### src/rtl/uart_tx_arbiter_if.sv
// Bus between the UART transmit arbiter and its surroundings.
//
// The slave modport is the arbiter. The master modport is everything else:
// the byte requesters (req/lock/data in, ack/grant back) and the shared
// transmitter (tx_data/strobe in, busy back), plus the status flags.
//
//   iv_req           per-port request, held until acked
//   iv_lock          per-port packet lock, sampled with the byte
//   iv_data          flattened bytes, port k at [k*p_DATA_BITS +: p_DATA_BITS]
//   ov_ack           one-cycle pulse, byte of port k latched
//   ov_grant         one-hot owner of current or locked transfer
//   ov_tx_data       byte to the transmitter
//   o_tx_data_ready  one-cycle strobe to the transmitter
//   i_tx_busy        transmitter busy, accept until frame end
//   o_busy           arbiter active or lock held
//   o_timeout        one-cycle pulse on start timeout
interface uart_tx_arbiter_if #(
  parameter int p_PORTS     = 4,
  parameter int p_DATA_BITS = 8
);
  logic [p_PORTS-1:0]             iv_req;
  logic [p_PORTS-1:0]             iv_lock;
  logic [p_PORTS*p_DATA_BITS-1:0] iv_data;
  logic [p_PORTS-1:0]             ov_ack;
  logic [p_PORTS-1:0]             ov_grant;
  logic [p_DATA_BITS-1:0]         ov_tx_data;
  logic                           o_tx_data_ready;
  logic                           i_tx_busy;
  logic                           o_busy;
  logic                           o_timeout;

  modport master (
    output iv_req, iv_lock, iv_data, i_tx_busy,
    input  ov_ack, ov_grant, ov_tx_data, o_tx_data_ready, o_busy, o_timeout
  );

  modport slave (
    input  iv_req, iv_lock, iv_data, i_tx_busy,
    output ov_ack, ov_grant, ov_tx_data, o_tx_data_ready, o_busy, o_timeout
  );
endinterface

### src/rtl/uart_tx_arbiter.sv
// Round-robin scheduler sharing one UART transmitter between p_PORTS byte
// requesters, with optional per-port packet lock and a start timeout.
//
// Ports:
//   i_clk      system clock, rising edge
//   i_reset_n  asynchronous active-low reset
//   bus        uart_tx_arbiter_if.slave (requesters, transmitter, status)
//
// state     | meaning
// ----------+------------------------------------------------
// IDLE      | free, no transfer in progress (lock may be held)
// WAIT_BUSY | strobe issued, waiting for transmitter accept
// WAIT_DONE | frame in flight, waiting for busy to fall
module uart_tx_arbiter #(
  parameter int p_PORTS         = 4,
  parameter int p_DATA_BITS     = 8,
  parameter int p_START_TIMEOUT = 16
) (
  input  logic              i_clk,
  input  logic              i_reset_n,
  uart_tx_arbiter_if.slave  bus
);

  localparam int PW = $clog2(p_PORTS);
  localparam int CW = $clog2(p_START_TIMEOUT);
  localparam logic [CW-1:0] CNT_LAST = CW'(p_START_TIMEOUT - 1);
  localparam logic [PW-1:0] PORT_LAST = PW'(p_PORTS - 1);

  typedef enum logic [1:0] {
    IDLE      = 2'd0,
    WAIT_BUSY = 2'd1,
    WAIT_DONE = 2'd2
  } state_t;

  state_t                 state_q, state_d;
  logic [PW-1:0]          ptr_q, ptr_d;
  logic [PW-1:0]          own_q, own_d;
  logic                   lock_q, lock_d;
  logic [CW-1:0]          cnt_q, cnt_d;
  logic [p_PORTS-1:0]     ack_q, ack_d;
  logic [p_PORTS-1:0]     grant_q, grant_d;
  logic [p_DATA_BITS-1:0] tx_data_q, tx_data_d;
  logic                   strobe_q, strobe_d;
  logic                   timeout_q, timeout_d;

  logic                   win_found;
  logic [PW-1:0]          win_idx;

  function automatic logic [PW-1:0] next_port(input logic [PW-1:0] k);
    return (k == PORT_LAST) ? '0 : k + PW'(1);
  endfunction

  // base + off, wrapped into 0..p_PORTS-1 (off is always < p_PORTS)
  function automatic logic [PW-1:0] wrap_add(input logic [PW-1:0] base, input int off);
    int s;
    s = int'(base) + off;
    if (s >= p_PORTS) s = s - p_PORTS;
    return PW'(s);
  endfunction

  // While a lock is held only the owner is eligible; otherwise scan upward
  // from the round-robin pointer and take the first request found.
  always_comb begin
    win_found = 1'b0;
    win_idx   = '0;
    if (lock_q) begin
      win_found = bus.iv_req[own_q];
      win_idx   = own_q;
    end else begin
      for (int i = 0; i < p_PORTS; i++) begin
        if (!win_found && bus.iv_req[wrap_add(ptr_q, i)]) begin
          win_found = 1'b1;
          win_idx   = wrap_add(ptr_q, i);
        end
      end
    end
  end

  always_comb begin
    state_d   = state_q;
    ptr_d     = ptr_q;
    own_d     = own_q;
    lock_d    = lock_q;
    cnt_d     = cnt_q;
    ack_d     = '0;
    grant_d   = grant_q;
    tx_data_d = tx_data_q;
    strobe_d  = 1'b0;
    timeout_d = 1'b0;

    case (state_q)
      IDLE: begin
        if (win_found) begin
          state_d          = WAIT_BUSY;
          ack_d[win_idx]   = 1'b1;
          grant_d          = '0;
          grant_d[win_idx] = 1'b1;
          own_d            = win_idx;
          tx_data_d        = bus.iv_data[win_idx*p_DATA_BITS +: p_DATA_BITS];
          strobe_d         = 1'b1;
          lock_d           = bus.iv_lock[win_idx];
          cnt_d            = '0;
          if (!bus.iv_lock[win_idx]) ptr_d = next_port(win_idx);
        end
      end

      WAIT_BUSY: begin
        // accept takes priority over the timeout on the same edge
        if (bus.i_tx_busy) begin
          state_d = WAIT_DONE;
        end else if (cnt_q == CNT_LAST) begin
          state_d   = IDLE;
          timeout_d = 1'b1;
          lock_d    = 1'b0;
          grant_d   = '0;
          ptr_d     = next_port(own_q);
        end else begin
          cnt_d = cnt_q + CW'(1);
        end
      end

      WAIT_DONE: begin
        if (!bus.i_tx_busy) begin
          state_d = IDLE;
          if (!lock_q) grant_d = '0;
        end
      end

      default: begin
        state_d = IDLE;
      end
    endcase
  end

  always_ff @(posedge i_clk or negedge i_reset_n) begin
    if (!i_reset_n) begin
      state_q   <= IDLE;
      ptr_q     <= '0;
      own_q     <= '0;
      lock_q    <= 1'b0;
      cnt_q     <= '0;
      ack_q     <= '0;
      grant_q   <= '0;
      tx_data_q <= '0;
      strobe_q  <= 1'b0;
      timeout_q <= 1'b0;
    end else begin
      state_q   <= state_d;
      ptr_q     <= ptr_d;
      own_q     <= own_d;
      lock_q    <= lock_d;
      cnt_q     <= cnt_d;
      ack_q     <= ack_d;
      grant_q   <= grant_d;
      tx_data_q <= tx_data_d;
      strobe_q  <= strobe_d;
      timeout_q <= timeout_d;
    end
  end

  assign bus.ov_ack          = ack_q;
  assign bus.ov_grant        = grant_q;
  assign bus.ov_tx_data      = tx_data_q;
  assign bus.o_tx_data_ready = strobe_q;
  assign bus.o_timeout       = timeout_q;
  assign bus.o_busy          = (state_q != IDLE) || lock_q;

endmodule

### src/flat_wrapper.sv
// flat-port wrapper written by rule: the top's interface ports become plain ports
module uart_tx_arbiter_flat 
#(
  parameter int p_PORTS         = 4,
  parameter int p_DATA_BITS     = 8,
  parameter int p_START_TIMEOUT = 16
)
  (i_clk, i_reset_n, bus_iv_req, bus_iv_lock, bus_iv_data, bus_i_tx_busy, bus_ov_ack, bus_ov_grant, bus_ov_tx_data, bus_o_tx_data_ready, bus_o_busy, bus_o_timeout);
  uart_tx_arbiter_if #(.p_PORTS(p_PORTS), .p_DATA_BITS(p_DATA_BITS)) bus_i ();
  input  logic i_clk;
  input  logic i_reset_n;
  input wire logic [$bits(bus_i.iv_req)-1:0] bus_iv_req;
  input wire logic [$bits(bus_i.iv_lock)-1:0] bus_iv_lock;
  input wire logic [$bits(bus_i.iv_data)-1:0] bus_iv_data;
  input wire logic [$bits(bus_i.i_tx_busy)-1:0] bus_i_tx_busy;
  output wire logic [$bits(bus_i.ov_ack)-1:0] bus_ov_ack;
  output wire logic [$bits(bus_i.ov_grant)-1:0] bus_ov_grant;
  output wire logic [$bits(bus_i.ov_tx_data)-1:0] bus_ov_tx_data;
  output wire logic [$bits(bus_i.o_tx_data_ready)-1:0] bus_o_tx_data_ready;
  output wire logic [$bits(bus_i.o_busy)-1:0] bus_o_busy;
  output wire logic [$bits(bus_i.o_timeout)-1:0] bus_o_timeout;
  assign bus_i.iv_req = bus_iv_req;
  assign bus_i.iv_lock = bus_iv_lock;
  assign bus_i.iv_data = bus_iv_data;
  assign bus_i.i_tx_busy = bus_i_tx_busy;
  assign bus_ov_ack = bus_i.ov_ack;
  assign bus_ov_grant = bus_i.ov_grant;
  assign bus_ov_tx_data = bus_i.ov_tx_data;
  assign bus_o_tx_data_ready = bus_i.o_tx_data_ready;
  assign bus_o_busy = bus_i.o_busy;
  assign bus_o_timeout = bus_i.o_timeout;
  uart_tx_arbiter #(.p_PORTS(p_PORTS), .p_DATA_BITS(p_DATA_BITS), .p_START_TIMEOUT(p_START_TIMEOUT)) u_core (.i_clk(i_clk), .i_reset_n(i_reset_n), .bus(bus_i));
endmodule
### config.mk
export PLATFORM = ihp-sg13g2
export DESIGN_NAME = uart_tx_arbiter_flat
export DESIGN_NICKNAME = d
export VERILOG_FILES = /design/src/rtl/uart_tx_arbiter_if.sv /design/src/rtl/uart_tx_arbiter.sv /design/src/flat_wrapper.sv
export SDC_FILE = /design/constraint.sdc
export NUM_CORES = 1
export LEC_CHECK = 0
export BUFFER_PORTS_ARGS = -buffer_cell sg13g2_buf_1
export CORE_ASPECT_RATIO = 1.25
export CORE_UTILIZATION = 40
export CTS_CLUSTER_SIZE = 5
export DETAILED_ROUTE_END_ITERATION = 10
export MAX_ROUTING_LAYER = Metal4
export PLACE_DENSITY = 0.69
export REMOVE_ABC_BUFFERS = 1
export SYNTH_ARGS = -nofsm -noshare
export SYNTH_HDL_FRONTEND = slang
export SYNTH_SLANG_ARGS = --single-unit
### constraint.sdc
create_clock -name i_clk -period 1.55 [get_ports i_clk]
set_clock_uncertainty 0.15 [all_clocks]
set_input_delay 0 -clock i_clk [delete_from_list [all_inputs] [get_ports i_clk]]
set_output_delay 0 -clock i_clk [all_outputs]
set_load 0.02 [all_outputs]
# Yosys cells after proc, flatten, opt, wreduce, memory -nomap -nowiden
# Index checks and enable logic that the tools add are counted.
# W data, S select, Z words.
[classes]
addsub = 10
magnitude_cmp = 11
eq_ne = 13
shifts = 1
n_mux = 68
reduce_logical = 18
[op_table]
columns = ["cell", "n"]
rows = [
  ["$mux W2", 23],
  ["$mux W4", 10],
  ["$shiftx A32 B6 Y8", 1],
  ["$mux W1", 23],
  ["$lt A2 B3 Y1 const B", 6],
  ["$bmux W1 S2", 6],
  ["$pmux W4 S3", 1],
  ["$ne A2 B2 Y1 const B", 5],
  ["$ge A3 B3 Y1 const B", 3],
  ["$pmux W4 S2", 1],
  ["$reduce_and A4 Y1", 2],
  ["$sub A2 B1 Y2 const B", 4],
  ["$add A2 B2 Y3 const B", 2],
  ["$eq A2 B2 Y1 const B", 3],
  ["$pmux W2 S3", 1],
  ["$reduce_and A6 Y1", 1],
  ["$reduce_and A5 Y1", 1],
  ["$add A2 B1 Y2 const B", 2],
  ["$add A4 B1 Y4 const B", 1],
  ["$eq A4 B4 Y1 const B", 1],
  ["$logic_and A1 B1 Y1", 4],
  ["$ne A2 B1 Y1 const B", 2],
  ["$pmux W2 S2", 1],
  ["$reduce_bool A2 Y1", 2],
  ["13 further kinds", 15],
]
[word_totals]
regBits = 29
inputBits = 43
out_inout_bits = 19

# Depth between registers and ports, before layout
# Gate-level depths: netlist (run 1).
[depth]
ltp_word = 25
mapped_depth = 10
depth_no_buf = 7

# Worst setup path before layout (run 1)
# OpenSTA, ideal clock, no wires.
[synth_timing]
kind = "register to register"
start = "register u_core.ptr_q[1]"
end = "register u_core.ptr_q[1]"
setup_ps = 122
arrival_ps = 1275
t_required_ps = 1278
setup_slack_ps = 3
path_stages_with_launch = 10
path_buffers = 2
period_less_slack_ps = 1547
cell_sequence = "dfrbpq_1 -> buf_16 -> nor4_2 -> a221oi_1 -> o21ai_1 -> a22oi_1 -> buf_4 -> mux2_1 -> a221oi_1 -> mux2_1"
[synth_between]
elab_chain_cells = 24
[synth_lines]
columns = ["element", "line", "rtl"]
rows = [
  ["from (decl)", "uart_tx_arbiter.sv:36", "logic [PW-1:0] ptr_q, ptr_d;"],
  ["from (signal assigned)", "uart_tx_arbiter.sv:149", "ptr_q <= ptr_d;"],
  ["$ge A2 B3 Y1 or $sub A2 B1 Y2 (tied branches)", "uart_tx_arbiter.sv:57", "if (s >= p_PORTS) s = s - p_PORTS;"],
  ["$mux W2", "uart_tx_arbiter.sv:57", ""],
  ["$mux W2", "uart_tx_arbiter.sv:66", "if (lock_q) begin"],
  ["$bmux W1 S2", "uart_tx_arbiter.sv:71", "if (!win_found && bus.iv_req[wrap_add(ptr_q, i)]) begin"],
  ["$mux W1 (implied by the code)", "uart_tx_arbiter.sv:71", ""],
  ["$mux W1", "uart_tx_arbiter.sv:71", ""],
  ["$mux W1", "uart_tx_arbiter.sv:66", ""],
  ["$logic_not A1 Y1", "uart_tx_arbiter.sv:71", ""],
  ["[... 8 more ...]", "-", ""],
  ["$logic_and A1 B1 Y1", "uart_tx_arbiter.sv:71", ""],
  ["$mux W2", "uart_tx_arbiter.sv:71", ""],
  ["$mux W2", "uart_tx_arbiter.sv:66", ""],
  ["$add A2 B1 Y2 or $eq A2 B2 Y1 (tied branches)", "uart_tx_arbiter.sv:50", "return (k == PORT_LAST) ? '0 : k + PW'(1);"],
  ["$mux W2", "uart_tx_arbiter.sv:50", ""],
  ["$mux W2", "uart_tx_arbiter.sv:103", "if (!bus.iv_lock[win_idx]) ptr_d = next_port(win_idx);"],
  ["$mux W2", "uart_tx_arbiter.sv:93", "if (win_found) begin"],
  ["$pmux W2 S2", "uart_tx_arbiter.sv:91", "case (state_q)"],
]
# Parallel ways exist; a longest one is shown, timed or not. The select of a mux whose other input is x is not followed.
# A chain may end at the register's enable or synchronous reset.

# Worst setup path in the final report (run 1)
[layout_timing]
start = "register u_core.ptr_q[1]"
end = "register u_core.ptr_q[0]"
# The elaborated chain is that of the path after synthesis.

==> impl_results.md, run 1 <==
* Die ar. at 14570 sq um
* Relative slew margins at 90.28%
* Clock Path Buffers at 2
* Dpl ws at -0.03549 ns
* Design Area, Final at 4229 sq um
* Die height at 130.6 um
* Outcome: complete, but fails checks
* Vias at 1540
* Antenna-violating nets left at 0
* Crit end category: flip-flop
* Post-route minimum period at 1.552 ns
* Slowest CP cell: a221oi_1
* Drt drc at 0
* Pwr Density at 919.8 nW/um^2
* Crit path required time at 1.51 ns
* WS Path Type: flip-flop to flip-flop
* Startpoint Class: flip-flop
* Post-DP Area at 3505 sq um
* First-pass GRT wire length at 11.06 mm
* Max Cap Viol at 0
* # fillers at 324
* Total GRT Usage at 9.711%
* DIE WIDTH at 111.5 um
* Wire length per cell at 26.96 um
* Failing checks: setup timing
* Syn-to-layout area delta at 44.51%
* Final period util at 100.2%
* Mapped Cells at 142
* Setup bufs post-CTS at 0
* TritonCTS Buffers at 9
* Total Wirelength at 7.224 mm
* Main flop type after synthesis: dfrbpq_1
* Initial Utilization at 42.54%
* Worst hold-check path type: primary input to flip-flop
* Max FO, Critical Path at 5
* Input/output buffers at 61
* Final setup fails at 1
* Initial antenna violation count at 0
* Initial DRC Count at 79
* Buffers & Inverters on Critical Path at 0
* Htree depth at 3
* Setup repair after global routing missed its margin: true
* Pins over their fanout limit at 0
* Clk root buf: buf_4
* Post-Route Hold Slack at 0.02398 ns
* Final Net Count at 310
* Synth warnings at 1
* RePlAce Congestion at 0.6374
* Final worst-path setup slack at -0.002453 ns
* Placed wire-length estimate at 4.982 mm
* Worst-Skew Late Latency at 0.22 ns
* Hold Violations, Final at 0
* Syn Area/Cell at 20.61 sq um
* Commonest non-fill, non-tap cells in the layout: buf_1 (78), dlygate4sd3_1 (33), dfrbpq_1 (28)
* Tap Count at 0
* Worst path cell trace: and2_1, a22oi_1, o21ai_1, a22oi_1, mux2_1, a221oi_1, mux2_1
* Leakage at 204.6 nW
* Largest net degree at the start of global routing at 9
* TritonCTS Sinks at 29
* Register bit count reported by yosys at 29
* First drt pass iteration count at 4
* CTS tree: built
* Number of global-route vias before repair at 1588
* Post-Syn Area at 2927 sq um
* Clock transition at path regs at 0.04 ns
* Antenna diode count at 0
* Row cnt at 24
* Overflow after GRT at 0
* F_max at 0.6441 GHz
* Max-slew violations at 0
* CP top delay family: compound AO/OA/AOI/OAI gates
* CP Data Arrival Time at 1.51 ns
* IO Count at 62
* Std-Cell Core Area at 6880 sq um
* Number of library cell types mapped by synthesis at 30
* Least-Margin Pin Slew at 0.2437 ns
* Most common cell after layout, fill and taps aside: buf_1
* Sequential area share after synthesis at 48.54%
* Share of layout cells above drive strength 1 at 9.701%
* Worst vdd ir at 7.550 mV
* Via-to-Cell Ratio at 5.746
* Max incr delay on CP at 0.24 ns
-- registers in the layout, summed over array words and instances (netlist names) --
signal                      count
u_core.bus.ov_ack               4
u_core.bus.ov_grant             4
u_core.bus.o_timeout            1
u_core.bus.ov_tx_data           8
u_core.own_q                    2
u_core.lock_q                   1
u_core.cnt_q                    4
u_core.bus.o_tx_data_ready      1
u_core.ptr_q                    2
u_core.state_q                  2
-- tightest hold or removal path, cell delays in order --
cell and delay [ns]:
buf_1 0.05, mux2_1 0.10, mux2_1 0.09, a21o_1 0.10
-- per-stage QoR --
step | util (%) | TNS (ns) | std cells | power, mW
after floorplan | - | -6.050 | 134 | 2.807
after global placement | 50.95 | -0.005031 | 223 | 3.344
after detailed placement | 50.95 | -0.1802 | 223 | 3.361
after CTS | 60.76 | -0.03330 | 267 | 3.831
after global routing | 61.47 | -0.5995 | 268 | 4.109
final | 61.47 | -0.002453 | 268 | 3.890
-- area by class of cell --
cell class                 count  area, sq um  share of cell area (%)
inverter                       5        27.22                  0.6435
multi-input combinational    100         1350                   31.92
clock inverter                 3        16.33                  0.3861
sequential                    29         1422                   33.63
timing repair buffer         122         1283                   30.33
clock buffer                   9        130.6                   3.089
-- what timing repair did --
action                                 4_1_cts  5_1_grt
hold buffers                                32        1
endpoints found under the hold margin       20        1
gates cloned                                 0        0
gates resized for setup                      3        5
setup endpoints to repair                   14       19
pin swaps                                    3        0
-- final timing paths --
| kind | startpoint | end | slack [ns] | depth (start not counted) |
|---|---|---|---|---|
| max | u_core.ptr_q[1] | u_core.ptr_q[0] | -0.002 | 7 |
| min | bus_iv_lock[0] | u_core.lock_q | 0.02 | 4 |
| max reg2reg | u_core.ptr_q[1] | u_core.ptr_q[0] | -0.002 | 7 |
| min reg2reg | u_core.cnt_q[3] | u_core.cnt_q[3] | 0.14 | 2 |
| max in group asynchronous | i_reset_n | u_core.bus.ov_tx_data[2] | 0.65 | 3 |
| min in group asynchronous | i_reset_n | u_core.state_q[1] | 0.28 | 2 |
-- power breakdown --
group | internal (mW) | switching [mW] | total, mW
clock network | 0.218 | 0.188 | 0.406
registers | 1.46 | 0.125 | 1.59
logic | 1.08 | 0.820 | 1.90
total | 2.76 | 1.13 | 3.89
-- Yosys cell counts (2+ instances only) --
library cell  count  share of area, %
inv_1             5              0.93
buf_4             2              0.99
a221oi_1          2              0.99
or2_1             2              0.62
nand4_1           2              0.74
mux4_1            9                12
o21ai_1           9               2.8
xor2_1            2              0.99
a22oi_1           2              0.74
mux2_1           13               8.1
buf_2             2              0.62
a21oi_1           9               2.8
nand2b_1         10               3.1
and2_1            2              0.62
nor3_1            2              0.62
dfrbpq_1         29                49
nand2_1           7               1.7
nor4_2            2               1.5
buf_1             2              0.50
a21o_1            6               2.6
nor2_1           14               3.5
-- cell families after synthesis --
group	share of synthesized area, %
DFF	48.54
buffers and inverters	5.394
and+or+nand+nor	14.38
AOI/OAI and AO/OA	10.41
xor gates and xnor gates	1.488
muxes	19.78
-- routing by layer --
layer / share of wire [%] / GRT usage (%) / routed length, um / up-vias
Metal5: 0 / - / 0 / -
Metal4: 3.4 / 0.6408 / 244 / 0
Metal3: 44 / 10.68 / 3184 / 33
Metal2: 53 / 17.53 / 3795 / 706
Metal1: - / - / - / 801
Note: power is estimated with default switching activity, not from simulation.
==> run 2: changes to the inputs <==
BUFFER_PORTS_ARGS = not set   (was -buffer_cell sg13g2_buf_1)
DONT_BUFFER_PORTS = 1   (was not set)
PLACE_DENSITY = 0.59   (was 0.69)
SLEW_MARGIN = 20   (was not set)
==> impl_results.md, run 2 (synthesized netlist as in run 1, its figures left out) <==
* Outcome: complete, but fails checks
* Failing checks: hold timing, setup timing
* Max Cap Viol at 0
* Final worst-path setup slack at -0.02452 ns
* Max-slew violations at 0
* Post-DP Area at 2979 sq um
* Max incr delay on CP at 0.22 ns
* Initial Utilization at 42.54%
* Most common cell after layout, fill and taps aside: dlygate4sd3_1
* R2R setup slack at -0.02 ns
* Leakage at 227.0 nW
* TritonCTS Sinks at 29
* Overflow after GRT at 0
* Number of global-route vias before repair at 1352
* Finished Core Util at 55.56%
* Total GRT Usage at 9.087%
* WS Path Type: flip-flop to flip-flop
* Pins over their fanout limit at 0
* Max FO, Critical Path at 6
* Dpl ws at -0.1276 ns
* Total Wirelength at 6.901 mm
* Design Area, Final at 3823 sq um
* Via-to-Cell Ratio at 6.498
* Max reg flops at 8
* CP Data Arrival Time at 1.53 ns
* Htree depth at 3
* Cts hold-fix bufs at 35
* Drt drc at 0
* CTS tree: built
* Startpoint Class: flip-flop
* Commonest non-fill, non-tap cells in the layout: dlygate4sd3_1 (35), dfrbpq_1 (28), buf_1 (16)
* Clock transition at path regs at 0.04 ns
* Metal3 Routed Length at 2.982 mm
* Clock Path Buffers at 2
* Post-route setup TNS at -0.04559 ns
* Post-Route Hold Slack at -0.02966 ns
* Clk root buf: buf_4
* Input/output buffers at 0
* Wire length per cell at 33.34 um
* Vias at 1345
* DR top layer: Metal4
* Die ar. at 14570 sq um
* Final setup fails at 2
* Worst path cell trace: nor4_2, a221oi_1, o21ai_1, a22oi_1, buf_2, mux2_1, a221oi_1, buf_2, mux2_1
* Share of layout cells above drive strength 1 at 13.04%
* TritonCTS Buffers at 9
* Crit path required time at 1.51 ns
* Pwr Density at 1008 nW/um^2
* Placed wire-length estimate at 4.531 mm
* RePlAce Congestion at 0.6147
* Hold Violations, Final at 1
* Metal2 Routed Length at 3.764 mm
* Std-Cell Core Area at 6880 sq um
* Relative slew margins at 90.77%
* # fillers at 342
* Reg area at 1422 sq um
* Die height at 130.6 um
* Row cnt at 24
* Initial antenna violation count at 0
* Setup repair after global routing missed its margin: true
* Antenna-violating nets left at 0
* Final period util at 101.6%
* First-pass GRT wire length at 10.04 mm
* Initial DRC Count at 94
* Crit end category: flip-flop
* First drt pass iteration count at 4
* Metal4 WL at 154 um
* Tap Count at 0
* Post-route minimum period at 1.575 ns
* Area of the multi-input gates at 1361 sq um
* Worst hold-check path type: primary input to flip-flop
* Final Net Count at 249
* Largest net degree at the start of global routing at 30
* Least-Margin Pin Slew at 0.2314 ns
* Slowest CP cell: dfrbpq_2
* Antenna diode count at 0
* F_max at 0.6351 GHz
* Worst vdd ir at 6.696 mV
* IO Count at 62
* DIE WIDTH at 111.5 um
* Worst-Skew Late Latency at 0.22 ns
* Syn-to-layout area delta at 30.63%
[run 2: cell types whose count changed in the layout (fill, tap and decap cells not counted), sizes merged]
cell | previous run | this run
dlygate4sd3 | 33 | 35
buf | 98 | 35
[run 2: worst paths after layout]
path | to | cells after the start | startpoint
worst max register to register | u_core.ptr_q[1] | 9 | u_core.ptr_q[1]
worst min register to register | u_core.cnt_q[3] | 2 | u_core.cnt_q[3]
max in group asynchronous | u_core.bus.ov_tx_data[1] | 4 | i_reset_n
worst min-delay path | u_core.lock_q | 3 | bus_iv_lock[1]
worst max-delay path | u_core.ptr_q[1] | 9 | u_core.ptr_q[1]
min in group asynchronous | u_core.bus.ov_tx_data[7] | 2 | i_reset_n
[run 2: area by class of cell]
cell class,count,share of cell area (%)
clock inverter,3,0.4271
inverter,5,0.7119
sequential,29,37.21
clock buffer,9,3.417
multi-input combinational,100,35.60
timing repair buffer,61,22.64
[run 2: metrics by stage]
stage	instances	total power, mW	hold WS, ns
6_report	207	3.854	-0.02966
5_1_grt	207	4.072	-0.01977
4_1_cts	201	3.732	-0.03444
3_5_place_dp	152	3.222	-0.04113
3_3_place_gp	152	3.177	-0.04164
2_1_floorplan	134	2.807	-0.05805
[run 2: repair_timing]
| action | 4_1_cts | 5_1_grt |
|---|---|---|
| hold endpoints to repair | 48 | 1 |
| setup buffers | 2 | 1 |
| setup endpoints to repair | 10 | 12 |
| resized for setup | 2 | 9 |
| pin swaps | 4 | 2 |
[run 2: critical path, delay by kind of cell, from the launching register on]
| family | cells | cell delay, ns |
|---|---|---|
| AOI/OAI and AO/OA | 4 | 0.48 |
| muxes | 2 | 0.33 |
| buffers and inverters | 2 | 0.23 |
| DFF | 1 | 0.22 |
| and+or+nand+nor | 1 | 0.04 |
[run 2: layer usage]
metal | global-route usage (%) | vias to the layer above
Metal5 | - | -
Metal4 | 0 | 0
Metal3 | 8.969 | 42
Metal2 | 18.33 | 628
Metal1 | - | 675
[run 2: power by group]
group | switching (mW) | internal (mW) | total (mW)
sequential | 0.276 | 1.46 | 1.74
combinational | 0.667 | 1.04 | 1.71
clock | 0.187 | 0.217 | 0.405
total | 1.13 | 2.72 | 3.85
